[config.mk]
export PLATFORM = asap7
export DESIGN_NAME = alu_sequencer
export DESIGN_NICKNAME = d
export VERILOG_FILES = /design/src/rtl/alu_sequencer.sv
export SDC_FILE = /design/constraint.sdc
export NUM_CORES = 1
export LEC_CHECK = 0
export BUFFER_PORTS_ARGS = -buffer_cell BUFx2_ASAP7_75t_R
export CAP_MARGIN = 20
export CORE_UTILIZATION = 35
export CORNER = WC
export DETAILED_ROUTE_END_ITERATION = 10
export PLACE_DENSITY = 0.52
export SLEW_MARGIN = 20
export SYNTH_ARGS = -nofsm -noshare
export SYNTH_HDL_FRONTEND = slang
export SYNTH_SLANG_ARGS = --single-unit
export TNS_END_PERCENT = 30
[constraint.sdc]
# times in ps, capacitances in fF
create_clock -name clk -period 500 [get_ports clk]
set_input_delay 100 -clock clk [delete_from_list [all_inputs] [get_ports clk]]
set_output_delay 100 -clock clk [all_outputs]
set_load 0.5 [all_outputs]
[src/rtl/alu_sequencer.sv]
// Fetch/decode/execute controller for the 8-bit core: owns PC, a 4-entry
// register file and the zero/carry flags, and drives an external combinational ALU.
module alu_sequencer #(
  parameter int         NUM_REGS = 4,
  parameter logic [7:0] RESET_PC = 8'h00
) (
  input  logic       clk,
  input  logic       rst,
  input  logic       start,
  output logic [7:0] imem_addr,
  input  logic [7:0] imem_data,
  output logic [7:0] alu_in1,
  output logic [7:0] alu_in2,
  output logic [3:0] alu_mode,
  input  logic [7:0] alu_out,
  input  logic       alu_zero,
  input  logic       alu_carry,
  output logic       flag_zero,
  output logic       flag_carry,
  output logic       halted,
  output logic       busy,
  input  logic [1:0] dbg_sel,
  output logic [7:0] dbg_data
);

  typedef enum logic [2:0] {
    S_IDLE, S_FETCH, S_DECODE, S_FETCH_IMM, S_IMM, S_EXEC, S_WB, S_HALT
  } state_t;

  localparam logic [3:0] OP_ADD = 4'h1;
  localparam logic [3:0] OP_SUB = 4'h2;
  localparam logic [3:0] OP_CMP = 4'h3;
  localparam logic [3:0] OP_XOR = 4'h6;
  localparam logic [3:0] OP_MOV = 4'h7;
  localparam logic [3:0] OP_LDI = 4'h8;
  localparam logic [3:0] OP_JZ  = 4'h9;
  localparam logic [3:0] OP_JC  = 4'hA;
  localparam logic [3:0] OP_JMP = 4'hB;
  localparam logic [3:0] OP_HLT = 4'hF;

  state_t r_state;
  state_t w_next_state;

  logic [7:0] r_pc;
  logic [7:0] r_ir;
  logic [7:0] r_addr;
  logic [7:0] r_in1;
  logic [7:0] r_in2;
  logic [3:0] r_mode;
  logic       r_zero;
  logic       r_carry;
  logic [7:0] r_regs [NUM_REGS];

  logic [3:0]          w_dec_op;
  logic [3:0]          w_ir_op;
  logic                w_take;
  logic                w_we;
  logic [1:0]          w_wsel;
  logic [7:0]          w_wdata;
  logic [NUM_REGS-1:0] w_hit;

  assign w_dec_op = imem_data[7:4];
  assign w_ir_op  = r_ir[7:4];
  assign w_take   = (w_ir_op == OP_JMP) ||
                    (w_ir_op == OP_JZ && r_zero) ||
                    (w_ir_op == OP_JC && r_carry);

  always_ff @(posedge clk) begin
    if (rst) r_state <= S_IDLE;
    else     r_state <= w_next_state;
  end

  always_comb begin
    w_next_state = r_state;
    halted       = 1'b0;
    busy         = 1'b1;
    case (r_state)
      S_IDLE: begin
        busy = 1'b0;
        if (start) w_next_state = S_FETCH;
      end
      S_FETCH: w_next_state = S_DECODE;
      S_DECODE: begin
        if (w_dec_op >= OP_ADD && w_dec_op <= OP_XOR)      w_next_state = S_EXEC;
        else if (w_dec_op >= OP_LDI && w_dec_op <= OP_JMP) w_next_state = S_FETCH_IMM;
        else if (w_dec_op == OP_HLT)                       w_next_state = S_HALT;
        else                                               w_next_state = S_FETCH;
      end
      S_FETCH_IMM: w_next_state = S_IMM;
      S_IMM:       w_next_state = S_FETCH;
      S_EXEC:      w_next_state = S_WB;
      S_WB:        w_next_state = S_FETCH;
      S_HALT: begin
        busy   = 1'b0;
        halted = 1'b1;
      end
      default: w_next_state = S_IDLE;
    endcase
  end

  // Single register-file write port shared by MOV (decode), LDI (imm) and ALU write-back.
  always_comb begin
    w_we    = 1'b0;
    w_wsel  = r_ir[3:2];
    w_wdata = alu_out;
    case (r_state)
      S_DECODE: begin
        if (w_dec_op == OP_MOV) begin
          w_we    = 1'b1;
          w_wsel  = imem_data[3:2];
          w_wdata = r_regs[imem_data[1:0]];
        end
      end
      S_IMM: begin
        if (w_ir_op == OP_LDI) begin
          w_we    = 1'b1;
          w_wdata = imem_data;
        end
      end
      S_WB:    w_we = (w_ir_op != OP_CMP);
      default: w_we = 1'b0;
    endcase
  end

  for (genvar gi = 0; gi < NUM_REGS; gi++) begin : g_hit
    assign w_hit[gi] = w_we && (w_wsel == 2'(gi));
  end

  always_ff @(posedge clk) begin
    for (int i = 0; i < NUM_REGS; i++) begin
      if (rst)           r_regs[i] <= '0;
      else if (w_hit[i]) r_regs[i] <= w_wdata;
    end
  end

  always_ff @(posedge clk) begin
    if (rst) begin
      r_pc    <= RESET_PC;
      r_ir    <= '0;
      r_addr  <= '0;
      r_in1   <= '0;
      r_in2   <= '0;
      r_mode  <= '0;
      r_zero  <= 1'b0;
      r_carry <= 1'b0;
    end else begin
      case (r_state)
        S_FETCH, S_FETCH_IMM: r_addr <= r_pc;
        S_DECODE: begin
          r_ir <= imem_data;
          r_pc <= r_pc + 8'd1;
        end
        S_IMM: r_pc <= w_take ? imem_data : r_pc + 8'd1;
        S_EXEC: begin
          r_in1  <= r_regs[r_ir[3:2]];
          r_in2  <= r_regs[r_ir[1:0]];
          r_mode <= w_ir_op - 4'd1;
        end
        // Logical ops have no meaningful carry, so it is forced clear.
        S_WB: begin
          r_zero  <= alu_zero;
          r_carry <= (w_ir_op <= OP_CMP) ? alu_carry : 1'b0;
        end
        default: r_pc <= r_pc;
      endcase
    end
  end

  assign imem_addr  = r_addr;
  assign alu_in1    = r_in1;
  assign alu_in2    = r_in2;
  assign alu_mode   = r_mode;
  assign flag_zero  = r_zero;
  assign flag_carry = r_carry;
  assign dbg_data   = r_regs[dbg_sel];

endmodule

Yosys cells after proc, flatten, opt, wreduce, memory -nomap -nowiden
Memory sizes are Yosys's and may differ from the RTL's. A register that Yosys moved wholly into a read port is not among the register bits. Index checks and enable logic that the tools add are counted.

Shift operators: 0. Mux-type cells: 36. Divide/modulo/power cells: 0. Multipliers: 0. Bitwise logic cells: 4. Magnitude comparators: 5. $add $sub $neg: 2. Equality and inequality tests: 18. Reduce and logical (&&, ||, !) cells: 18.

Operators by type and width (number): two-way mux 8 bit (7); case mux 8 bit (2 select lines) (2); equality test 4 bit (second input constant) (5); two-way mux 1 bit (19); case mux 3 bit (6 select lines) (1); equality test 3 bit (second input constant) (4); two-way mux 3 bit (4); adder 8 x 1 -> 8 bit (second input constant) (1); logical AND 1 bit (8); equality test 3 x 2 -> 1 bit (second input constant) (2); nonzero test 6 bit (1); OR reduction 2 bit (3); equality test 2 bit (second input constant) (2); equality test 4 x 3 -> 1 bit (second input constant) (1); greater-or-equal comparator 4 x 1 -> 1 bit (second input constant) (1); greater-or-equal comparator 4 bit (second input constant) (1); <= comparator 4 x 2 -> 1 bit (second input constant) (1); <= comparator 4 x 3 -> 1 bit (second input constant) (1); <= comparator 4 bit (second input constant) (1); two-way mux 2 bit (2); != test 4 x 2 -> 1 bit (second input constant) (1); bitwise OR 1 bit (4); subtractor 4 x 1 -> 4 bit (second input constant) (1); equality test 3 x 1 -> 1 bit (second input constant) (1); 8 further kinds (9).

Flip-flop bits (word level): 33. Logic and storage cells: 91. Memory bits (writable): 32. ROM bits: 0. Memories: 1. Bits in latches: 0. Output and inout bits: 40.

Memories: r_regs (words 4, bits a word 8, rd ports 4, clocked after memory_dff 2, write ports 4, line 52) `logic [7:0] r_regs [NUM_REGS];`.

Depth between registers and ports, before layout
Gate-level depths: netlist (run 1).

Word-level depth: 9. Depth in mapped cells: 9. Mapped depth without buffers: 6.

Worst setup path before layout (run 1)
OpenSTA, ideal clock, no wires.

Path kind: reg2reg. From: register r_state[2]. To: memory r_regs[1][0]. Clock period less this slack: 471.1 ps. Required time: 472.7 ps. Path slack: 28.9 ps. Setup time: 27.3 ps. Arrival: 443.7 ps. Cell stages (with the launch flop): 10. Path buffers: 3. Path through: DFFHQNx1 -> INVx4 -> AND5x2 -> AND2x4 -> AO221x1 -> BUFx6f -> AND2x4 -> BUFx12f -> AO32x1 -> BUFx3.

RTL lines: start, declared (line 41) `state_t r_state;`; start signal, assigned (line 70) `else r_state <= w_next_state;`; end, declared (line 52).

==> out/results.txt, run 1 <==
# diodes = 0
Fraction of layout cells with a size suffix above 1 = 37.1%
1st-iter DRT viols = 175
Port Buffers = 62
Post-Layout Cell Count = 750
Detailed Place HPWL = 1310 um
Gates resized, CTS repair = 0
Final Setup Violations = 0
Post-synth top area share = 31.7%
Fmax = 2100 MHz
GR Overflow Total = 0
Die Y = 16.6 um
I/O Pins = 63
Net Count, Synth = 671
Mean Syn Cell Area = 0.115 sq um
TritonCTS buffer count = 9
Cells after Synth = 648
Die X-Extent = 16.6 um
DR WL/cell = 2.26 um
CTS tree = built
RSZ-0062 raised after global routing = false
Hold_buf cts = 0
Arrival time at the worst endpoint = 567 ps
Worst Path Max Fanout = 10
CTS clk-pin slew, worst paths = 40 ps
Remaining DRCs = 0
Average vias per placed instance = 7.51
Synth warn = 1
Later-pin clock latency in the skew report = 96 ps
Vias in the first global route = 4,956
Crit path kind = reg2reg
Final min period = 476 ps
Yosys cell types = 28
ANT nets after route = 0
Total Wirelength = 1700 um
Maximum vdd drop = 1.63 mV
Nets = 662
Cell taking the most area after synthesis = DFFHQNx1
Crit Reg-Reg Startpoint = r_state[1]
Period utilization = 95.2%
Startpoint types = flip-flop
GPL Wtd Cong = 0.580
Mapped Area = 74.5 sq um
Outcome = completed
Power Density = 4240 nW/um^2
Max Cap Violations = 0
Area delta synth->final = 3.93%
Worst-Margin Slew = 223 ps
Fillers = 1,033
Post-Place Cells = 733
Multi-input gate area = 37.7 sq um
Global-route wire length before repair = 2650 um
Largest net degree at the start of global routing = 34
Clock Tree Root = BUFx4
Synth top area cells = DFFHQNx1, OA211x2, NAND2x1, BUFx2, AO32x1
Ys flop type = DFFHQNx1
Synth cell count leaders = OA211x2, INVx1, DFFHQNx1
Row cnt = 53
GRT Util Overall = 7.43%
H-Tree Depth = 3
Setup TNS = 0 ps
Asr flop ratio synth = 0%
Register area share after synthesis = 31.7%
Worst Hold Class = in2reg
Initial core utilization = 35.9%
Sequential Area = 23.6 sq um
Data required, critical path = 592 ps
Worst hold start = rst
Full die area = 275 sq um
Slew Viols, Final = 0
Post-synthesis sequential element count = 81
CTS max path bufs = 2
Worst slew margin = 30.3%
Clock sink count = 81
Leakage = 1050 nW
Final Skew = 6.92 ps
Routed via count = 5,630
Core area = 208 sq um
Count leader, synth = OA211x2
Final hold vios = 0
Worst Setup SP = r_state[1]
DRT Pass-1 Iters = 4
Crit path capture type = flip-flop
## critical path, cell delays in order (launching register included)
cell and delay, ps:
DFFHQNx1 116, INVx2 44, AND3x1 81, AND2x4 55
NOR2x1 48, AO221x1 71, AO32x1 54
## power by group
part	switching [W]	total [W]	leakage, nW	internal, W
Sequential	0.00000397	0.000160	207	0.000156
Clock	0.0000534	0.000114	39.1	0.0000610
Combinational	0.0000268	0.0000535	803	0.0000259
Total	0.0000841	0.000328	1050	0.000243
## routing by layer
layer	vias to the layer above	track usage, %	wire length (um)
M5	0	2.37	54
M2	2967	18.5	715
M6	0	0	0
M4	62	1.90	184
M3	417	13.6	741
M7	-	0	0
M1	2184	-	-
## layout by cell type (no fill, tap or decap), types with 2 or more instances in the layout
master    synthesis  layout
BUFx3            34       2
BUFx6f            2       4
NOR2x1           20      20
OA211x2          92      92
AOI21x1           7       7
AND3x1           10      10
OR2x2             4       4
DFFHQNx1         81      79
BUFx2            73      86
BUFx4f            0       2
AO21x1           45      45
OR3x1            29      29
DFFHQNx2          0       2
AND4x1            7       7
OA21x2           14      14
AO32x1           36      36
NAND2x1          72      72
INVx3             0       2
INVx2             1       2
OAI21x1           3       3
AO221x1          10      10
INVx1            85      84
BUFx4             0       9
AND2x4            3       3
BUFx10            0       2
AND2x2           11      11
## layout make-up
cell class,instances,share of cell area (%)
Tap cell,106,3.99
Sequential cell,81,30.5
Clock inverter,2,0.188
Timing Repair Buffer,92,9.07
Inverter,87,5.01
Clock buffer,14,2.58
Multi-Input combinational cell,368,48.6
## cell families (layout without fill, tap and decap cells)
kind of cell              Yosys count  count (layout)  synth area share [%]
AOI/OAI and AO/OA                 208             208                  31.0
buffers and inverters             199             195                  17.8
and+or+nand+nor                   159             159                  19.4
DFF                                81              81                  31.7
xor gates and xnor gates            1               1                 0.215
## stage by stage
step	cell area [sq um]	util, %	hold WS [ps]	setup WS [ps]	total power [W]
2_1_floorplan	74.5	-	87.8	28.9	0.000211
3_3_place_gp	75.3	36.2	92.0	38.1	0.000220
3_5_place_dp	75.3	36.2	93.0	31.8	0.000220
4_1_cts	77.5	37.3	45.4	20.5	0.000330
5_1_grt	77.5	37.3	41.7	3.36	0.000337
6_report	77.5	37.3	48.9	24.2	0.000328
## final timing paths
path	endpoint	slack, ps	cells past startpoint
worst min-delay path	r_pc[6]	49	2
worst max register to register	r_regs[0][7]	24	6
worst min register to register	r_pc[2]	93	1
worst max-delay path	r_regs[0][7]	24	6
## registers in the layout, indices dropped and copies added (netlist names)
signal and count:
flag_carry 1, flag_zero 1, alu_in1 8, alu_mode 4
r_state 3, alu_in2 8, r_ir 8, r_pc 8
imem_addr 8, r_regs 32
## timing repair
action | CTS | global route
setup buffers | 1 | 0
hold endpoints to repair | 0 | 0
endpoints found under the setup margin | 1 | 0
Power figures use the tool's default switching activity.
==> inputs of run 2 (changes only) <==
- CORE_UTILIZATION: 35 -> 60
- PLACE_DENSITY: 0.52 -> 0.81
- RECOVER_POWER: default -> 100
==> run 2 against run 1 <==
  * Sequential share of layout area increased by 0.77 points
  * Count of clock-buffer cells in the layout decreased by 2
  * First-iteration DRC count increased by 35%
  * Register-to-register slack got worse by 3 ps
  * Wire length decreased by 8.4%
  * Clock power decreased by 20%
  * Cell area decreased by 2.5%
  * Via count increased by 1.0%
  * Worst setup slack got worse by 3.1 ps
  * Critical path depth increased by 1
  * Total power decreased by 7.4%
  * Combinational power decreased by 1%
  * Critical endpoint is now r_regs[2][0]
  * Largest cell class unchanged
==> out/results.txt, run 2 (synthesized netlist as in run 1, its figures left out) <==
Worst slew margin = 34.0% (+3.7 points)
Final Setup Violations = 0 (unchanged)
RSZ-0062 raised after global routing = false
Fmax = 2090 MHz (-0.65%)
Clock sink count = 81 (unchanged)
GPL Wtd Cong = 0.574 (-0.97%)
Vias in the first global route = 4,996 (+0.81%)
# diodes = 0 (unchanged)
M2 wire length = 585 um (-18%)
Outcome = completed
Global-route wire length before repair = 2440 um (-7.7%)
Initial core utilization = 62.4% (+26 points)
Leading cell type in the layout, fill and taps excluded = OA211x2
Worst Hold Class = in2reg
Top reg by flops = r_regs
Nets = 657 (-0.76%)
Die Y = 13.1 um (-21%)
Period utilization = 95.8% (+0.62 points)
Routed via count = 5,688 (+1.0%)
I/O Pins = 63 (unchanged)
Arrival time at the worst endpoint = 570 ps (+2 ps)
CTS tree = built
DR WL/cell = 2.16 um (-4.5%)
1st-iter DRT viols = 237 (+35%)
Clock Tree Root = BUFx4
Average vias per placed instance = 7.91 (+5.4%)
Max reg flops = 32 (unchanged)
Remaining DRCs = 0 (unchanged)
Area after DPL = 74.1 sq um (-1.6%)
Final Skew = 6.59 ps (-0.335 ps)
Largest net degree at the start of global routing = 34 (unchanged)
Detailed Place HPWL = 1180 um (-9.8%)
Commonest cells after routing, fill and taps aside = OA211x2, INVx1, BUFx2, DFFHQNx1, NAND2x1
Total Wirelength = 1550 um (-8.4%)
Core area = 120 sq um (-42%)
Final min period = 479 ps (+3.10 ps)
Row cnt = 40 (-25%)
DRT Pass-1 Iters = 4 (unchanged)
Area delta synth->final = 1.37%
GR Overflow Total = 0 (unchanged)
Gates resized, CTS repair = 0 (unchanged)
Data required, critical path = 591 ps (about the same)
M4 routed WL = 209 um (+14%)
M3 wire len = 709 um (-4.3%)
GRT Util Overall = 10.7% (+3.3 points)
Crit path capture type = flip-flop
Power Density = 4020 nW/um^2 (-5.1%)
Post-Layout Cell Count = 719 (-4.1%)
Crit path kind = reg2reg
Post-Place Cells = 702 (-4.2%)
Leakage = 1030 nW (-2.1%)
Worst-Margin Slew = 211 ps (-11.8 ps)
Max Cap Violations = 0 (unchanged)
CTS clk-pin slew, worst paths = 37 ps (-2 ps)
ANT nets after route = 0 (unchanged)
Full die area = 173 sq um (-37%)
Startpoint types = flip-flop
H-Tree Depth = 3 (unchanged)
CTS max path bufs = 2 (unchanged)
Worst Path Max Fanout = 10 (unchanged)
Slew Viols, Final = 0 (unchanged)
WHS = 50.3 ps (+1.46 ps)
Final hold vios = 0 (unchanged)
TritonCTS buffer count = 9 (unchanged)
Later-pin clock latency in the skew report = 96 ps (about the same)
Setup TNS = 0 ps (unchanged)
Maximum vdd drop = 2.59 mV (+59%)
Finished Cell Area = 75.6 sq um (-2.5%)
Port Buffers = 62 (unchanged)
Die X-Extent = 13.1 um (-21%)
Fraction of layout cells with a size suffix above 1 = 36.5% (-0.65 points)
==> run 2: changes by cell type in the layout (fill, tap and decap cells not counted) <==
cell / previous run / this run
AND5x2: 1 / 0
BUFx24: 1 / 0
INVx5: 0 / 1
AND5x1: 0 / 1
BUFx3: 2 / 3
BUFx6f: 4 / 3
BUFx4f: 2 / 0
BUFx2: 86 / 83
BUFx10: 2 / 1
INVx3: 2 / 3
==> run 2: metal layers <==
layer  track usage (%)  share of wire, %  up-vias
M2                26.2                38     2984
M6                   0              0.13        0
M4                3.19                13       62
M3                19.7                46      466
M7                   0                 0        -
M5                3.31               3.0        2
M1                   -                 -     2174
==> run 2: power by group <==
| part | switching [W] | internal, W | total (W) | leakage [nW] |
|---|---|---|---|---|
| Sequential | 0.00000377 | 0.000156 | 0.000160 | 207 |
| Clock | 0.0000530 | 0.0000379 | 0.0000909 | 25.9 |
| Combinational | 0.0000267 | 0.0000254 | 0.0000529 | 794 |
==> run 2: cell type report <==
| type | count | area, sq um |
|---|---|---|
| clock inverters | 4 | 0.321 |
| well taps | 80 | 2.33 |
| multi-input cells | 368 | 37.5 |
| inverters | 87 | 3.88 |
| fillers | 675 | 44.0 |
| flip-flops and latches | 81 | 23.6 |
| repair buffers | 87 | 6.60 |
| clock buffers | 12 | 1.27 |
==> run 2: what timing repair did <==
item                       CTS  global route
setup endpoints to repair    0             1
hold buffers                 0             0
hold endpoints to repair     0             0
setup buffers                0             1
==> run 2: worst max-delay path, stage by stage, from the launching register on <==
cell	delay (ps)
DFFHQNx1	105
INVx4	25
AND5x1	92
AND2x4	55
AO221x1	43
BUFx2	47
AOI21x1	45
AO32x1	60
==> run 2: per-stage QoR <==
step	total power, W	util, %	setup WS [ps]
after floorplan	0.000211	-	28.9
after global placement	0.000218	62.0	20.9
after detailed placement	0.000219	62.0	10.4
after CTS	0.000304	63.3	6.72
after global routing	0.000311	63.2	7.21
final	0.000304	63.2	21.1
==> run 2: path summary, 6_finish.rpt <==
check	start	cells past startpoint	slack (ps)	endpoint
setup / recovery	r_state[2]	7	21	r_regs[2][0]
hold / removal	alu_zero	2	50	flag_zero
setup reg to reg	r_state[2]	7	21	r_regs[2][0]
hold reg to reg	r_pc[2]	1	93	r_pc[2]
